File: src/rtl/token_session_arbiter_if.sv
// token_session_arbiter_if: request, authentication and session bundle between users and the arbiter.
interface token_session_arbiter_if #(
  parameter int NUM_USERS = 4,
  parameter int TOKEN_W = 3,
  parameter int DATA_W = 8
);
  logic [TOKEN_W-1:0] system_token, user_token;
  logic [NUM_USERS-1:0] request, grant, lockout;
  logic confirm, busy, auth_ok, session_done;
  logic [DATA_W-1:0] TimeData, data_P, data_Q;
  modport slave (
    input system_token, request, confirm, user_token, TimeData,
    output grant, busy, auth_ok, lockout, data_P, data_Q, session_done
  );
  modport master (
    output system_token, request, confirm, user_token, TimeData,
    input grant, busy, auth_ok, lockout, data_P, data_Q, session_done
  );
endinterface

File: src/rtl/token_session_arbiter.sv
// token_session_arbiter: round-robin arbiter granting a token-authenticated, timed session to one user at a time.
module token_session_arbiter #(
  parameter int NUM_USERS = 4,
  parameter int TOKEN_W = 3,
  parameter int DATA_W = 8,
  parameter int AUTH_TIMEOUT = 8,
  parameter int MAX_FAILS = 3
) (
  input logic clock,
  input logic reset,
  token_session_arbiter_if.slave bus
);
  localparam int UW = $clog2(NUM_USERS);
  localparam int TW = $clog2(AUTH_TIMEOUT);
  localparam int FW = $clog2(MAX_FAILS + 1);
  typedef enum logic [2:0] {IDLE, AUTH, LOAD, RUN, RELEASE} state_t;
  state_t state_q;
  logic [UW-1:0] last_q, g_q, win_d;
  logic [TW-1:0] timer_q;
  logic [FW-1:0] fail_q [NUM_USERS];
  logic [NUM_USERS-1:0] grant_q, lockout_q, elig;
  logic [DATA_W-1:0] data_p_q, data_q_q;
  logic busy_q, auth_ok_q, done_q, win_vld_d, rel_d, done_d;
  logic req_g, tok_ok, tmo, zero_td;
  assign elig = bus.request & ~lockout_q;
  assign req_g = bus.request[g_q];
  assign tok_ok = bus.user_token == bus.system_token;
  assign tmo = timer_q == TW'(AUTH_TIMEOUT - 1);
  assign zero_td = bus.TimeData == '0;
  // Scan farthest-to-nearest from last_q so the nearest eligible user wins.
  always_comb begin
    win_vld_d = 1'b0;
    win_d = '0;
    for (int k = NUM_USERS; k >= 1; k--) begin
      if (elig[UW'((int'(last_q) + k) % NUM_USERS)]) begin
        win_vld_d = 1'b1;
        win_d = UW'((int'(last_q) + k) % NUM_USERS);
      end
    end
  end
  assign rel_d = (state_q == AUTH) ? (!req_g || (bus.confirm ? !tok_ok : tmo)) :
                 (state_q == LOAD) ? (!req_g || (bus.confirm ? zero_td : tmo)) :
                 (state_q == RUN)  ? (!req_g || data_q_q <= DATA_W'(1)) : 1'b0;
  assign done_d = (state_q == RUN) ? rel_d : (state_q == LOAD && req_g && bus.confirm && zero_td);
  always_ff @(posedge clock) begin
    if (!reset) begin
      state_q <= IDLE;
      last_q <= UW'(NUM_USERS - 1);
      g_q <= '0;
      timer_q <= '0;
      for (int i = 0; i < NUM_USERS; i++) fail_q[i] <= '0;
      grant_q <= '0;
      lockout_q <= '0;
      busy_q <= 1'b0;
      auth_ok_q <= 1'b0;
      done_q <= 1'b0;
      data_p_q <= '0;
      data_q_q <= '0;
    end else begin
      done_q <= done_d;
      timer_q <= timer_q + 1'b1;
      if (rel_d) begin
        state_q <= RELEASE;
        grant_q <= '0;
        auth_ok_q <= 1'b0;
      end
      case (state_q)
        IDLE: if (win_vld_d) begin
          state_q <= AUTH;
          g_q <= win_d;
          grant_q <= NUM_USERS'(1) << win_d;
          busy_q <= 1'b1;
          timer_q <= '0;
        end
        AUTH: if (req_g && bus.confirm) begin
          if (tok_ok) begin
            fail_q[g_q] <= '0;
            state_q <= LOAD;
            auth_ok_q <= 1'b1;
            timer_q <= '0;
          end else begin
            if (fail_q[g_q] != FW'(MAX_FAILS)) fail_q[g_q] <= fail_q[g_q] + 1'b1;
            if (fail_q[g_q] == FW'(MAX_FAILS - 1)) lockout_q[g_q] <= 1'b1;
          end
        end
        LOAD: if (req_g && bus.confirm) begin
          data_p_q <= bus.TimeData;
          data_q_q <= bus.TimeData;
          if (!zero_td) state_q <= RUN;
        end
        RUN: if (req_g && data_q_q != '0) data_q_q <= data_q_q - 1'b1;
        RELEASE: begin
          state_q <= IDLE;
          busy_q <= 1'b0;
          last_q <= g_q;
        end
        default: state_q <= IDLE;
      endcase
    end
  end
  assign bus.grant = grant_q;
  assign bus.busy = busy_q;
  assign bus.auth_ok = auth_ok_q;
  assign bus.lockout = lockout_q;
  assign bus.data_P = data_p_q;
  assign bus.data_Q = data_q_q;
  assign bus.session_done = done_q;
endmodule

File: src/flat_wrapper.sv
// flat-port wrapper written by rule: the top's interface ports become plain ports
module token_session_arbiter_flat 
#(
  parameter int NUM_USERS = 4,
  parameter int TOKEN_W = 3,
  parameter int DATA_W = 8,
  parameter int AUTH_TIMEOUT = 8,
  parameter int MAX_FAILS = 3
)
  (clock, reset, bus_system_token, bus_request, bus_confirm, bus_user_token, bus_TimeData, bus_grant, bus_busy, bus_auth_ok, bus_lockout, bus_data_P, bus_data_Q, bus_session_done);
  token_session_arbiter_if #(.NUM_USERS(NUM_USERS), .TOKEN_W(TOKEN_W), .DATA_W(DATA_W)) bus_i ();
  input logic clock;
  input logic reset;
  input wire logic [$bits(bus_i.system_token)-1:0] bus_system_token;
  input wire logic [$bits(bus_i.request)-1:0] bus_request;
  input wire logic [$bits(bus_i.confirm)-1:0] bus_confirm;
  input wire logic [$bits(bus_i.user_token)-1:0] bus_user_token;
  input wire logic [$bits(bus_i.TimeData)-1:0] bus_TimeData;
  output wire logic [$bits(bus_i.grant)-1:0] bus_grant;
  output wire logic [$bits(bus_i.busy)-1:0] bus_busy;
  output wire logic [$bits(bus_i.auth_ok)-1:0] bus_auth_ok;
  output wire logic [$bits(bus_i.lockout)-1:0] bus_lockout;
  output wire logic [$bits(bus_i.data_P)-1:0] bus_data_P;
  output wire logic [$bits(bus_i.data_Q)-1:0] bus_data_Q;
  output wire logic [$bits(bus_i.session_done)-1:0] bus_session_done;
  assign bus_i.system_token = bus_system_token;
  assign bus_i.request = bus_request;
  assign bus_i.confirm = bus_confirm;
  assign bus_i.user_token = bus_user_token;
  assign bus_i.TimeData = bus_TimeData;
  assign bus_grant = bus_i.grant;
  assign bus_busy = bus_i.busy;
  assign bus_auth_ok = bus_i.auth_ok;
  assign bus_lockout = bus_i.lockout;
  assign bus_data_P = bus_i.data_P;
  assign bus_data_Q = bus_i.data_Q;
  assign bus_session_done = bus_i.session_done;
  token_session_arbiter #(.NUM_USERS(NUM_USERS), .TOKEN_W(TOKEN_W), .DATA_W(DATA_W), .AUTH_TIMEOUT(AUTH_TIMEOUT), .MAX_FAILS(MAX_FAILS)) u_core (.clock(clock), .reset(reset), .bus(bus_i));
endmodule
File: config.mk
export PLATFORM = ihp-sg13g2
export DESIGN_NAME = token_session_arbiter_flat
export DESIGN_NICKNAME = d
export VERILOG_FILES = /design/src/rtl/token_session_arbiter_if.sv /design/src/rtl/token_session_arbiter.sv /design/src/flat_wrapper.sv
export SDC_FILE = /design/constraint.sdc
export NUM_CORES = 1
export LEC_CHECK = 0
export BUFFER_PORTS_ARGS = -buffer_cell sg13g2_buf_2
export CAP_MARGIN = 5
export CORE_MARGIN = 20
export CORE_UTILIZATION = 45
export DETAILED_ROUTE_END_ITERATION = 7
export GPL_ROUTABILITY_DRIVEN = 0
export HOLD_SLACK_MARGIN = 0.06
export MAX_ROUTING_LAYER = Metal4
export PLACE_DENSITY = 0.69
export SETUP_SLACK_MARGIN = 0.15
export SLEW_MARGIN = 40
export SYNTH_ARGS = -nofsm -noshare
export SYNTH_HDL_FRONTEND = slang
export SYNTH_SLANG_ARGS = --single-unit
File: constraint.sdc
create_clock -name clock -period 1.25 [get_ports clock]
set_input_delay 0.1875 -clock clock [delete_from_list [all_inputs] [get_ports clock]]
set_output_delay 0.1875 -clock clock [all_outputs]
set_load 0.005 [all_outputs]
## After elaboration in Yosys (flattened, before gate mapping)

Memory sizes are Yosys's and may differ from the RTL's. A register that Yosys moved wholly into a read port is not among the register bits.
Index checks and enable logic that the tools add are counted.

| storage, ports and cells | value |
|---|---|
| register bits after elaboration | 37 |
| RAM bits | 8 |
| bits of input ports | 21 |
| output and inout bits | 27 |
| logic and storage cells | 136 |
| memories | 1 |

| operators by class | value |
|---|---|
| add/sub/neg operators | 7 |
| magnitude comparators | 7 |
| eq/ne operators | 11 |
| shift operators | 1 |
| mux-type cells | 71 |
| bitwise operators | 5 |
| reduce and logical (&&, ||, !) cells | 22 |

Memory list:

| name | words | bits a word | rd ports | clocked after memory_dff | write ports | line | source |
|---|---|---|---|---|---|---|---|
| u_core.fail_q | 4 | 2 | 1 | 1 | 4 | token_session_arbiter.sv:20 | `logic [FW-1:0] fail_q [NUM_USERS];` |

Operators with widths:

| cell | count |
|---|---|
| $mux W1 | 38 |
| $mux W3 | 9 |
| $mux W2 | 9 |
| $lt A2 B4 Y1 const B | 4 |
| $mux W8 | 2 |
| $pmux W8 S2 | 1 |
| $mux W4 | 3 |
| $pmux W3 S4 | 1 |
| $bmux W1 S2 | 5 |
| $le A8 B1 Y1 const B | 1 |
| $logic_not A8 Y1 | 1 |
| $reduce_bool A8 Y1 | 1 |
| $sub A8 B1 Y8 const B | 1 |
| $add A2 B1 Y2 const B | 3 |
| $eq A3 B2 Y1 const B | 2 |
| $eq A3 B3 Y1 const B | 2 |
| $logic_and A1 B1 Y1 | 6 |
| $ne A2 B2 Y1 const B | 3 |
| $pmux W3 S2 | 1 |
| $reduce_and A2 Y1 | 3 |
| $add A2 B2 Y2 const B | 2 |
| $and A4 B4 Y4 | 1 |
| $not A4 Y4 | 1 |
| $or A4 B4 Y4 | 1 |
| 19 further kinds | 23 |

## Logic depth before layout (Yosys ltp)

Gate-level depths: netlist (run 1).

| depth | value |
|---|---|
| depth in word-level cells | 12 |
| gate-level depth with buffers | 8 |
| depth with buffers taken out | 5 |

## Least setup slack after synthesis (run 1)

No wires, ideal clock.

| timing | value |
|---|---|
| kind | reg-to-reg |
| from | register u_core.g_q[0] |
| to | register u_core.data_p_q[1] (netlist: u_core.bus.data_P[1]) |
| setup time | 117 ps |
| arrival | 1,075 ps |
| required time | 1,133 ps |
| setup slack | 58 ps |
| stages on the path, launching flop included | 8 |
| buffers on the path | 3 |
| period minus slack after synthesis | 1,192 ps |
| path through | dfrbpq_1 buf_8 mux4_1 and4_1 buf_2 buf_8 mux2_1 and2_1 |

| between the ends | value |
|---|---|
| cells in the longest elaborated chain, start to end | 4 |

RTL lines:

| what | line | source |
|---|---|---|
| from (decl) | token_session_arbiter.sv:18 | `logic [UW-1:0] last_q, g_q, win_d;` |
| from (signal assigned) | token_session_arbiter.sv:70 | `g_q <= win_d;` |
| $bmux W1 S2 | token_session_arbiter.sv:26 | `assign req_g = bus.request[g_q];` |
| $mux W1 (not written as such) | token_session_arbiter.sv:26 |  |
| $logic_and A1 B1 Y1 | token_session_arbiter.sv:86 | `LOAD: if (req_g && bus.confirm) begin` |
| $reduce_and A2 Y1 (no source line) | n/a |  |
| to (signal assigned) | token_session_arbiter.sv:87 | `data_p_q <= bus.TimeData;` |
| to (decl) | token_session_arbiter.sv:22 | `logic [DATA_W-1:0] data_p_q, data_q_q;` |

Every way passes these cells. The select of a mux whose other input is x is not followed.
A chain may end at the register's enable or synchronous reset.

==> results of run 1 <==
[synthesized netlist by cell type, drive strengths merged]
cell and count:
or4 1, inv 8, or3 1, a21oi 18
tiehi 1, a21o 4, nor4 6, nand3 22
o21ai 32, nand2 27, nor2 27, and3 3
and2 23, nand4 4, xnor2 6, nor3 7
nand3b 2, and4 3, nand2b 8, xor2 1
dfrbpq 47, mux2 15, a221oi 3, nor2b 4
a22oi 7, buf 17, mux4 3
[sequential cells by signal, indices dropped and copies added (netlist names), 2 cells and up, named ones only]
signal	flops
u_core.bus.grant	4
u_core.fail_q	8
u_core.state_q	3
u_core.g_q	2
u_core.bus.data_Q	8
u_core.bus.data_P	8
u_core.bus.lockout	4
u_core.timer_q	3
u_core.last_q	2
[logic make-up (layout without fill, tap and decap cells)]
| family | count (synthesis) | after routing | synth area share |
|---|---|---|---|
| xor gates and xnor gates | 7 | 7 | 0.02078 |
| AOI/OAI and AO/OA | 64 | 64 | 0.1276 |
| other | 1 | 47 | 0.001484 |
| and+or+nand+nor | 138 | 138 | 0.2560 |
| DFF | 47 | 47 | 0.4709 |
| muxes | 18 | 18 | 0.07904 |
| buffers and inverters | 25 | 135 | 0.04416 |
[power breakdown]
part / switching, W / internal [W] / total, W
Clock: 0.000308 / 0.000267 / 0.000575
Sequential: 0.0000727 / 0.00221 / 0.00228
Combinational: 0.000425 / 0.000350 / 0.000775
[what timing repair did]
| action | in CTS | in global routing |
|---|---|---|
| endpoints found under the setup margin | 39 | 44 |
| gates resized for setup | 22 | 37 |
| setup buffers | 12 | 14 |
| pin swaps | 13 | 33 |
| hold buffers | 0 | 0 |
[worst min-delay path, cell delays in order]
cell	delay [ns]
buf_2	0.11
o21ai_1	0.06
a21oi_1	0.03
[final cells by class]
type	count	area share
Timing Repair Buffer	117	0.1662
Inverter	8	0.007066
Tie cell	47	0.05314
Sequential cell	47	0.3618
Clock buffer	9	0.02035
Clock inverter	1	0.0008479
Multi-Input combinational cell	227	0.3906
[metrics by stage]
step	total power [W]	hold slack [ns]
floorplan	0.002753	0.2528
global placement	0.002925	0.2673
detailed placement	0.002941	0.2768
CTS	0.003579	0.1866
global route	0.003774	0.1893
finish	0.003628	0.2000
[final timing paths]
kind	from	to
worst max-delay path	u_core.g_q[0]	u_core.fail_q[3][1]
worst min-delay path	reset	u_core.bus.data_Q[7]
worst max register to register	u_core.g_q[0]	u_core.fail_q[3][1]
worst min register to register	u_core.timer_q[0]	u_core.timer_q[0]
[metal layers]
metal / track usage / wire length, um / vias to the layer above
Metal1: - / - / 1359
Metal3: 0.1028 / 4500 / 75
Metal4: 0 / 368 / 0
Metal2: 0.1793 / 5662 / 1182
Metal5: - / 0 / -
==> flow_summary.yaml, run 1 <==
status:
  status: "completed"
job:
  drv_cap: 0
logic_synthesis:
  synth_area_per_cell_sq_um: 16.30
  netlist.area_leader.share: 0.4709
  ys_warn_count: 1
  seq_area_frac_synth: 0.4709
  yosysTopAreaCell: "dfrbpq_1"
  syn_inst: 300
  synth_cell_types: 32
  synth_area_leaders: "dfrbpq_1 (47%), o21ai_1 (5.9%), mux2_1 (5.6%), and2_1 (4.3%), nand3_1 (4.1%)"
  netlist_area_sq_mm: 0.004890
  synth-seq-cells: 47
final_layout:
  design_area_sq_mm: 0.006419
  nFillCells: 546
  final_common_cell: "buf_2"
  num_antenna_cells: 0
  syn_to_final_growth_pct: 31.28
  final_cell_mix: "buf_2 (66), tiehi (47), buf_1 (45)"
  fin_nets: 478
  utilization: 0.6300
  final_cells: 456
  regArea_sq_mm: 0.002322
  layout-drive-gt1-share: 0.2741
  multiInputGateArea_sq_mm: 0.002508
cts:
  cts_tree: "done"
  clk_latency_ns: 0.23
  ctsRootBufferMaster: "buf_4"
  cts.sinks: 47
  cts_buffer_depth: 2
  path_clk_slew_ns: 0.04
  cts_made_buffers: 9
  htree_levels: 3
global_routing:
  grt_overflow: 0
  grt_usage: 0.09488
  grt_pass1_wl_um: 16410
  grt_max_degree: 9
  grt_pass1_vias: 2667
  antenna_found_initial: 0
timing:
  fin_crit_sh: 0.9849
  max_clock_freq_mhz: 812.3
  report.final.slew_viol_count: 0
  drv_fanout: 0
  worst_pin_slew_ns: 0.2569
  grt_setup_unrepaired: "true"
  skew_ns: 0.006236
  setup_viol: 0
  hold_viol: 0
  worst_slack_ns: 0.01889
  slew-limit-headroom: 0.8975
  finalCriticalPeriod_ns: 1.231
  fin_tns_setup_ns: 0
route:
  drt_wl_total_um: 10530
  first_pass_iters: 4
  wl_per_cell_um: 23.10
  vias: 2616
  vias_per_cell: 5.737
  post-route-drc-count: 0
  drtIter0Drc: 184
  ant_nets: 0
min_path:
  hold_path_class: "in2reg"
  worstHoldPathCells: 3
setup_path:
  critPathSlowestCell: "mux4_1"
  cp_max_fo: 5
  critPathRequiredTime_ns: 1.36
  rrSetupSlack_ns: 0.02
  cpPeakStageDelay_ns: 0.27
  crit_path_cell_trace: "mux4_1, and3_1, o21ai_1, buf_2, buf_1, nor2_2, mux2_1"
  worst_setup_path_end_kind: "flop"
  crit_arrival_ns: 1.34
  reg2reg_depth: 7
  cp.depth: 7
  path_delay_family: "multiplexers"
  cp-start-kind: "flop"
  crit_buf_inv: 2
  critical_path_class: "reg2reg"
floorplan:
  dieWidth_um: 144.2
  dieHeight_um: 144.2
  num_rows: 26
  coreArea_sq_mm: 0.01019
  start_util: 0.4799
  dieArea_sq_mm: 0.02081
  io_pins: 48
  tap-cell-count: 0
place:
  dp_slack_ns: -0.02014
  hpwlAfterDp_um: 8117
  numPlacedInstances: 420
  port_buffers: 47
  placed_cell_area_sq_mm: 0.005822
pwr:
  p_leak_nw: 268.7
  ir_drop_mv: 4.696
  power_density_mw_per_mm2: 565.2
Note: power is estimated with default switching activity, not from simulation.
==> run 2: changes to the inputs <==
PLACE_DENSITY = 0.67   (was 0.69)
clock period = 1.2 ns   (was 1.25 ns; I/O delays follow)
==> run 2 against run 1 <==
Effect of this change:
- critical path depth increased by 1
- largest power group unchanged
- highest routed layer unchanged
- wire length increased by 4.4%
- final cell count increased by 5.5%
- power increased by 7.2%
- worst hold slack improved by 0.054 ns
- count of clock-buffer cells in the layout increased by 6
- critical path type unchanged
- worst setup slack got worse by 0.018 ns
- sequential power increased by 4%
- combinational power increased by 5.5%
- register-to-register slack got worse by 0.02 ns
==> flow_summary.yaml, run 2 (same netlist as run 1, synthesis figures left out) <==
setup_path:
  worstSetupStartpoint: "u_core.g_q[0]"
  r2r_start: "u_core.g_q[0]"
  cp_max_fo: 6
  cp-start-kind: "flop"
  critical_path_class: "reg2reg"
  crit_arrival_ns: 1.31
  critPathRequiredTime_ns: 1.31
  worst_setup_path_end_kind: "flop"
floorplan:
  dieArea_sq_mm: 0.02081
  tap-cell-count: 0
  dieHeight_um: 144.2
  num_rows: 26
  start_util: 0.4799
  dieWidth_um: 144.2
  coreArea_sq_mm: 0.01019
  io_pins: 48
cts:
  cts_buffer_depth: 2
  cts_made_buffers: 9
  hold_buffers: 0
  clk_latency_ns: 0.24
  cts_tree: "done"
  ctsRootBufferMaster: "buf_4"
  cts.sinks: 47
  path_clk_slew_ns: 0.05
  htree_levels: 3
place:
  hpwlAfterDp_um: 8140
  numPlacedInstances: 432
  port_buffers: 47
  placed_cell_area_sq_mm: 0.005933
global_routing:
  grt_pass1_vias: 2745
  grt_max_degree: 9
  grt_overflow: 0
  grt_usage: 0.09706
  grt_pass1_wl_um: 16760
  antenna_found_initial: 0
route:
  first_pass_iters: 4
  metal3_wirelength_um: 4694
  drt_wl_total_um: 11000
  wl_per_cell_um: 22.86
  top_layer_used: "Metal4"
  ant_nets: 0
  vias: 2717
  vias_per_cell: 5.649
  wl_metal4_um: 496
  drtIter0Drc: 188
  post-route-drc-count: 0
  wl_metal2_um: 5806
final_layout:
  final_cell_mix: "buf_1 (77), buf_2 (60), tiehi (47)"
  final_cells: 481
  nFillCells: 555
  syn_to_final_growth_pct: 33.14
  fin_nets: 497
  num_antenna_cells: 0
  final_common_cell: "buf_1"
  design_area_sq_mm: 0.006510
  layout-drive-gt1-share: 0.2328
timing:
  finalHoldWorstSlack_ns: 0.2536
  skew_ns: 0.006758
  grt_setup_unrepaired: "true"
  setup_viol: 0
  drv_fanout: 0
  max_clock_freq_mhz: 833.9
  hold_viol: 0
  finalCriticalPeriod_ns: 1.199
  slew-limit-headroom: 0.9069
  worst_pin_slew_ns: 0.2335
  report.final.slew_viol_count: 0
  fin_crit_sh: 0.9993
pwr:
  p_leak_nw: 257.3
  power_density_mw_per_mm2: 597.2
  power_w: 0.003888
  ir_drop_mv: 11.52
min_path:
  hold_start: "reset"
  hold_path_class: "in2reg"
status:
  status: "completed"
job:
  drv_cap: 0
## run 2: cell types whose count changed in the layout (fill, tap and decap cells not counted), moves of 3 or more
cell / before / now
buf_1: 45 / 77
buf_2: 66 / 60
nor2_1: 21 / 27
nor2_2: 6 / 0
buf_8: 6 / 2
a21oi_1: 11 / 14
a21oi_2: 7 / 4
buf_4: 9 / 12
## run 2: through the flow
| step | util | setup TNS (ns) | worst slack (ns) |
|---|---|---|---|
| 2_1_floorplan | - | 0 | 0.02301 |
| 3_3_place_gp | 0.5823 | 0 | 0.02380 |
| 3_5_place_dp | 0.5823 | -0.08945 | -0.02059 |
| 4_1_cts | 0.6234 | 0 | 0.005421 |
| 5_1_grt | 0.6389 | -0.9493 | -0.09366 |
| 6_report | 0.6389 | 0 | 0.0008076 |
## run 2: where the power goes
| group | internal, W | switching (W) | total (W) |
|---|---|---|---|
| clock | 0.000335 | 0.000367 | 0.000702 |
| sequential | 0.00230 | 0.0000726 | 0.00237 |
| combinational | 0.000369 | 0.000449 | 0.000818 |
| total | 0.00300 | 0.000889 | 0.00389 |
## run 2: per-layer routing
| layer | GRT usage | vias to the layer above |
|---|---|---|
| Metal1 | - | 1401 |
| Metal2 | 0.1771 | 1231 |
| Metal3 | 0.1096 | 85 |
| Metal4 | 0.0004384 | 0 |
| Metal5 | - | - |
## run 2: area by class of cell
cell class,count,area (sq um),share of cell area
Clock inverter,1,5.443,0.0008361
Multi-Input combinational cell,227,2468,0.3790
Sequential cell,47,2326,0.3573
Tie cell,47,341.1,0.05240
Clock buffer,15,174.2,0.02676
Timing Repair Buffer,136,1150,0.1767
Inverter,8,45.36,0.006968
## run 2: critical path, stage by stage, from the launching register on
cell and delay, ns:
dfrbpq_2 0.20, mux4_1 0.27, buf_1 0.12, inv_2 0.03
a22oi_1 0.08, buf_2 0.15, buf_1 0.09, nand4_1 0.09
o21ai_1 0.05
## run 2: path summary, 6_finish.rpt
path | endpoint | slack (ns) | cells past startpoint
max | u_core.bus.grant[1] | 0.0008 | 8
min reg2reg | u_core.timer_q[0] | 0.28 | 1
min | u_core.fail_q[1][1] | 0.25 | 3
max reg2reg | u_core.bus.grant[1] | 0.0008 | 8
## run 2: what timing repair did
action                     4_1_cts  5_1_grt
setup buffers                   23       10
setup endpoints to repair       44       44
gates resized for setup         20       23
pin swaps                       15       21
==> run 3: changes to the inputs <==
CTS_BUF_LIST = sg13g2_buf_16   (was unset)
PLACE_DENSITY = 0.78   (was 0.67)
==> run 3 against run 2 <==
Effect of this change:
- power is 26% higher
- utilization grew 4.1 points
- first-iteration DRC count up 8.0%
- non-clock buffer count up 4
- worst hold slack better by 0.020 ns
- wire length increased by 7.6%
- sequential share of layout area shrank 2.2 points
- global-route usage up 0.59 points
- final cell count up 0.83%
- die area unchanged
- sequential power about the same
- count of clock-buffer cells in the layout decreased by 6
- critical endpoint is now u_core.bus.data_P[1]
- largest power group unchanged
==> flow_summary.yaml, run 3 (same netlist as run 1, synthesis figures left out) <==
timing:
  worst_pin_slew_ns: 0.2372
  fin_tns_setup_ns: 0
  skew_ns: 0.004424
  finalHoldWorstSlack_ns: 0.2738
  report.final.slew_viol_count: 0
  grt_setup_unrepaired: "true"
  max_clock_freq_mhz: 851.4
  hold_viol: 0
  fin_crit_sh: 0.9788
  worst_slack_ns: 0.02548
  drv_fanout: 0
  setup_viol: 0
  finalCriticalPeriod_ns: 1.175
  slew-limit-headroom: 0.9054
final_layout:
  multiInputGateArea_sq_mm: 0.002529
  fin_nets: 501
  design_area_sq_mm: 0.006929
  layout-drive-gt1-share: 0.2680
  regArea_sq_mm: 0.002321
  final_cells: 485
  final_common_cell: "buf_1"
  syn_to_final_growth_pct: 41.71
  nFillCells: 509
  final_cell_mix: "buf_1 (67), buf_2 (65), tiehi (47)"
  num_antenna_cells: 0
setup_path:
  r2r_start: "u_core.g_q[0]"
  cp-start-kind: "flop"
  cp_max_fo: 8
  reg2reg_depth: 6
  worstSetupStartpoint: "u_core.g_q[0]"
  critPathRequiredTime_ns: 1.25
  rrSetupSlack_ns: 0.03
  critPathCapture: "u_core.bus.data_P[1]"
  regToRegEndpoint: "u_core.bus.data_P[1]"
  crit_arrival_ns: 1.22
  worst_setup_path_end_kind: "flop"
  critical_path_class: "reg2reg"
global_routing:
  grt_max_degree: 9
  grt_usage: 0.1029
  grt_pass1_wl_um: 17650
  antenna_found_initial: 0
  grt_pass1_vias: 2720
  grt_overflow: 0
route:
  ant_nets: 0
  metal3_wirelength_um: 4544
  wl_metal2_um: 6563
  drtIter0Drc: 203
  vias_per_cell: 5.800
  drt_wl_total_um: 11830
  first_pass_iters: 4
  vias: 2813
  wl_per_cell_um: 24.39
  wl_metal4_um: 719
  post-route-drc-count: 0
pwr:
  power_density_mw_per_mm2: 708.4
  ir_drop_mv: 7.485
  p_leak_nw: 247.2
cts:
  htree_levels: 3
  hold_buffers: 0
  ctsRootBufferMaster: "buf_16"
  cts_made_buffers: 9
  cts_buffer_depth: 2
  path_clk_slew_ns: 0.02
  cts.sinks: 47
  clk_latency_ns: 0.16
  cts_tree: "done"
floorplan:
  tap-cell-count: 0
  dieHeight_um: 144.2
  dieArea_sq_mm: 0.02081
  start_util: 0.4799
  io_pins: 48
  dieWidth_um: 144.2
  num_rows: 26
  coreArea_sq_mm: 0.01019
place:
  numPlacedInstances: 429
  placed_cell_area_sq_mm: 0.005920
  dp_slack_ns: -0.02563
  port_buffers: 47
  hpwlAfterDp_um: 8410
job:
  drv_cap: 0
status:
  status: "completed"
min_path:
  hold_path_class: "reg2reg"
## run 3: power by group
group,switching [W],internal (W),total [W]
Combinational,0.000478,0.000419,0.000897
Clock,0.000509,0.00111,0.00162
Sequential,0.0000853,0.00231,0.00239
Total,0.00107,0.00384,0.00491
## run 3: layout make-up
class,instances,area share
clock buffers,9,0.05892
clock inverters,7,0.005499
inverters,8,0.006546
multi-input cells,227,0.3650
flip-flops and latches,47,0.3349
tie cells,47,0.04923
repair buffers,140,0.1799
## run 3: critical path, cell delays in order (launching register included)
cell and delay [ns]:
dfrbpq_2 0.18, mux4_1 0.24, buf_1 0.10, and4_2 0.19
buf_8 0.10, mux2_1 0.17, and2_1 0.08
## run 3: what timing repair did
action,CTS,global route
setup buffers,28,12
setup endpoints to repair,44,44
resized for setup,35,22
pin swaps,25,26
## run 3: routing by layer
layer / vias up / global-route usage / part of all wire
Metal1: 1417 / - / -
Metal3: 131 / 0.1058 / 0.38
Metal4: 0 / 0.001754 / 0.061
Metal2: 1265 / 0.2004 / 0.55
Metal5: - / - / 0
## run 3: worst min-delay path by stage
stage | startpoint | endpoint | slack, ns | cells after the start
after global routing | u_core.timer_q[0] | u_core.timer_q[0] | 0.29 | 1
after global placement | u_core.timer_q[0] | u_core.timer_q[0] | 0.27 | 1
after detailed placement | u_core.timer_q[0] | u_core.timer_q[0] | 0.27 | 1
after CTS | u_core.timer_q[0] | u_core.timer_q[0] | 0.28 | 1
final | u_core.timer_q[0] | u_core.timer_q[0] | 0.27 | 1
after floorplan | u_core.timer_q[0] | u_core.timer_q[0] | 0.25 | 1
## run 3: metrics by stage
step	util	power, W
3_5_place_dp	0.5810	0.003096
6_report	0.6800	0.004908
2_1_floorplan	-	0.002871
4_1_cts	0.6597	0.004852
5_1_grt	0.6800	0.005079
3_3_place_gp	0.5810	0.003077
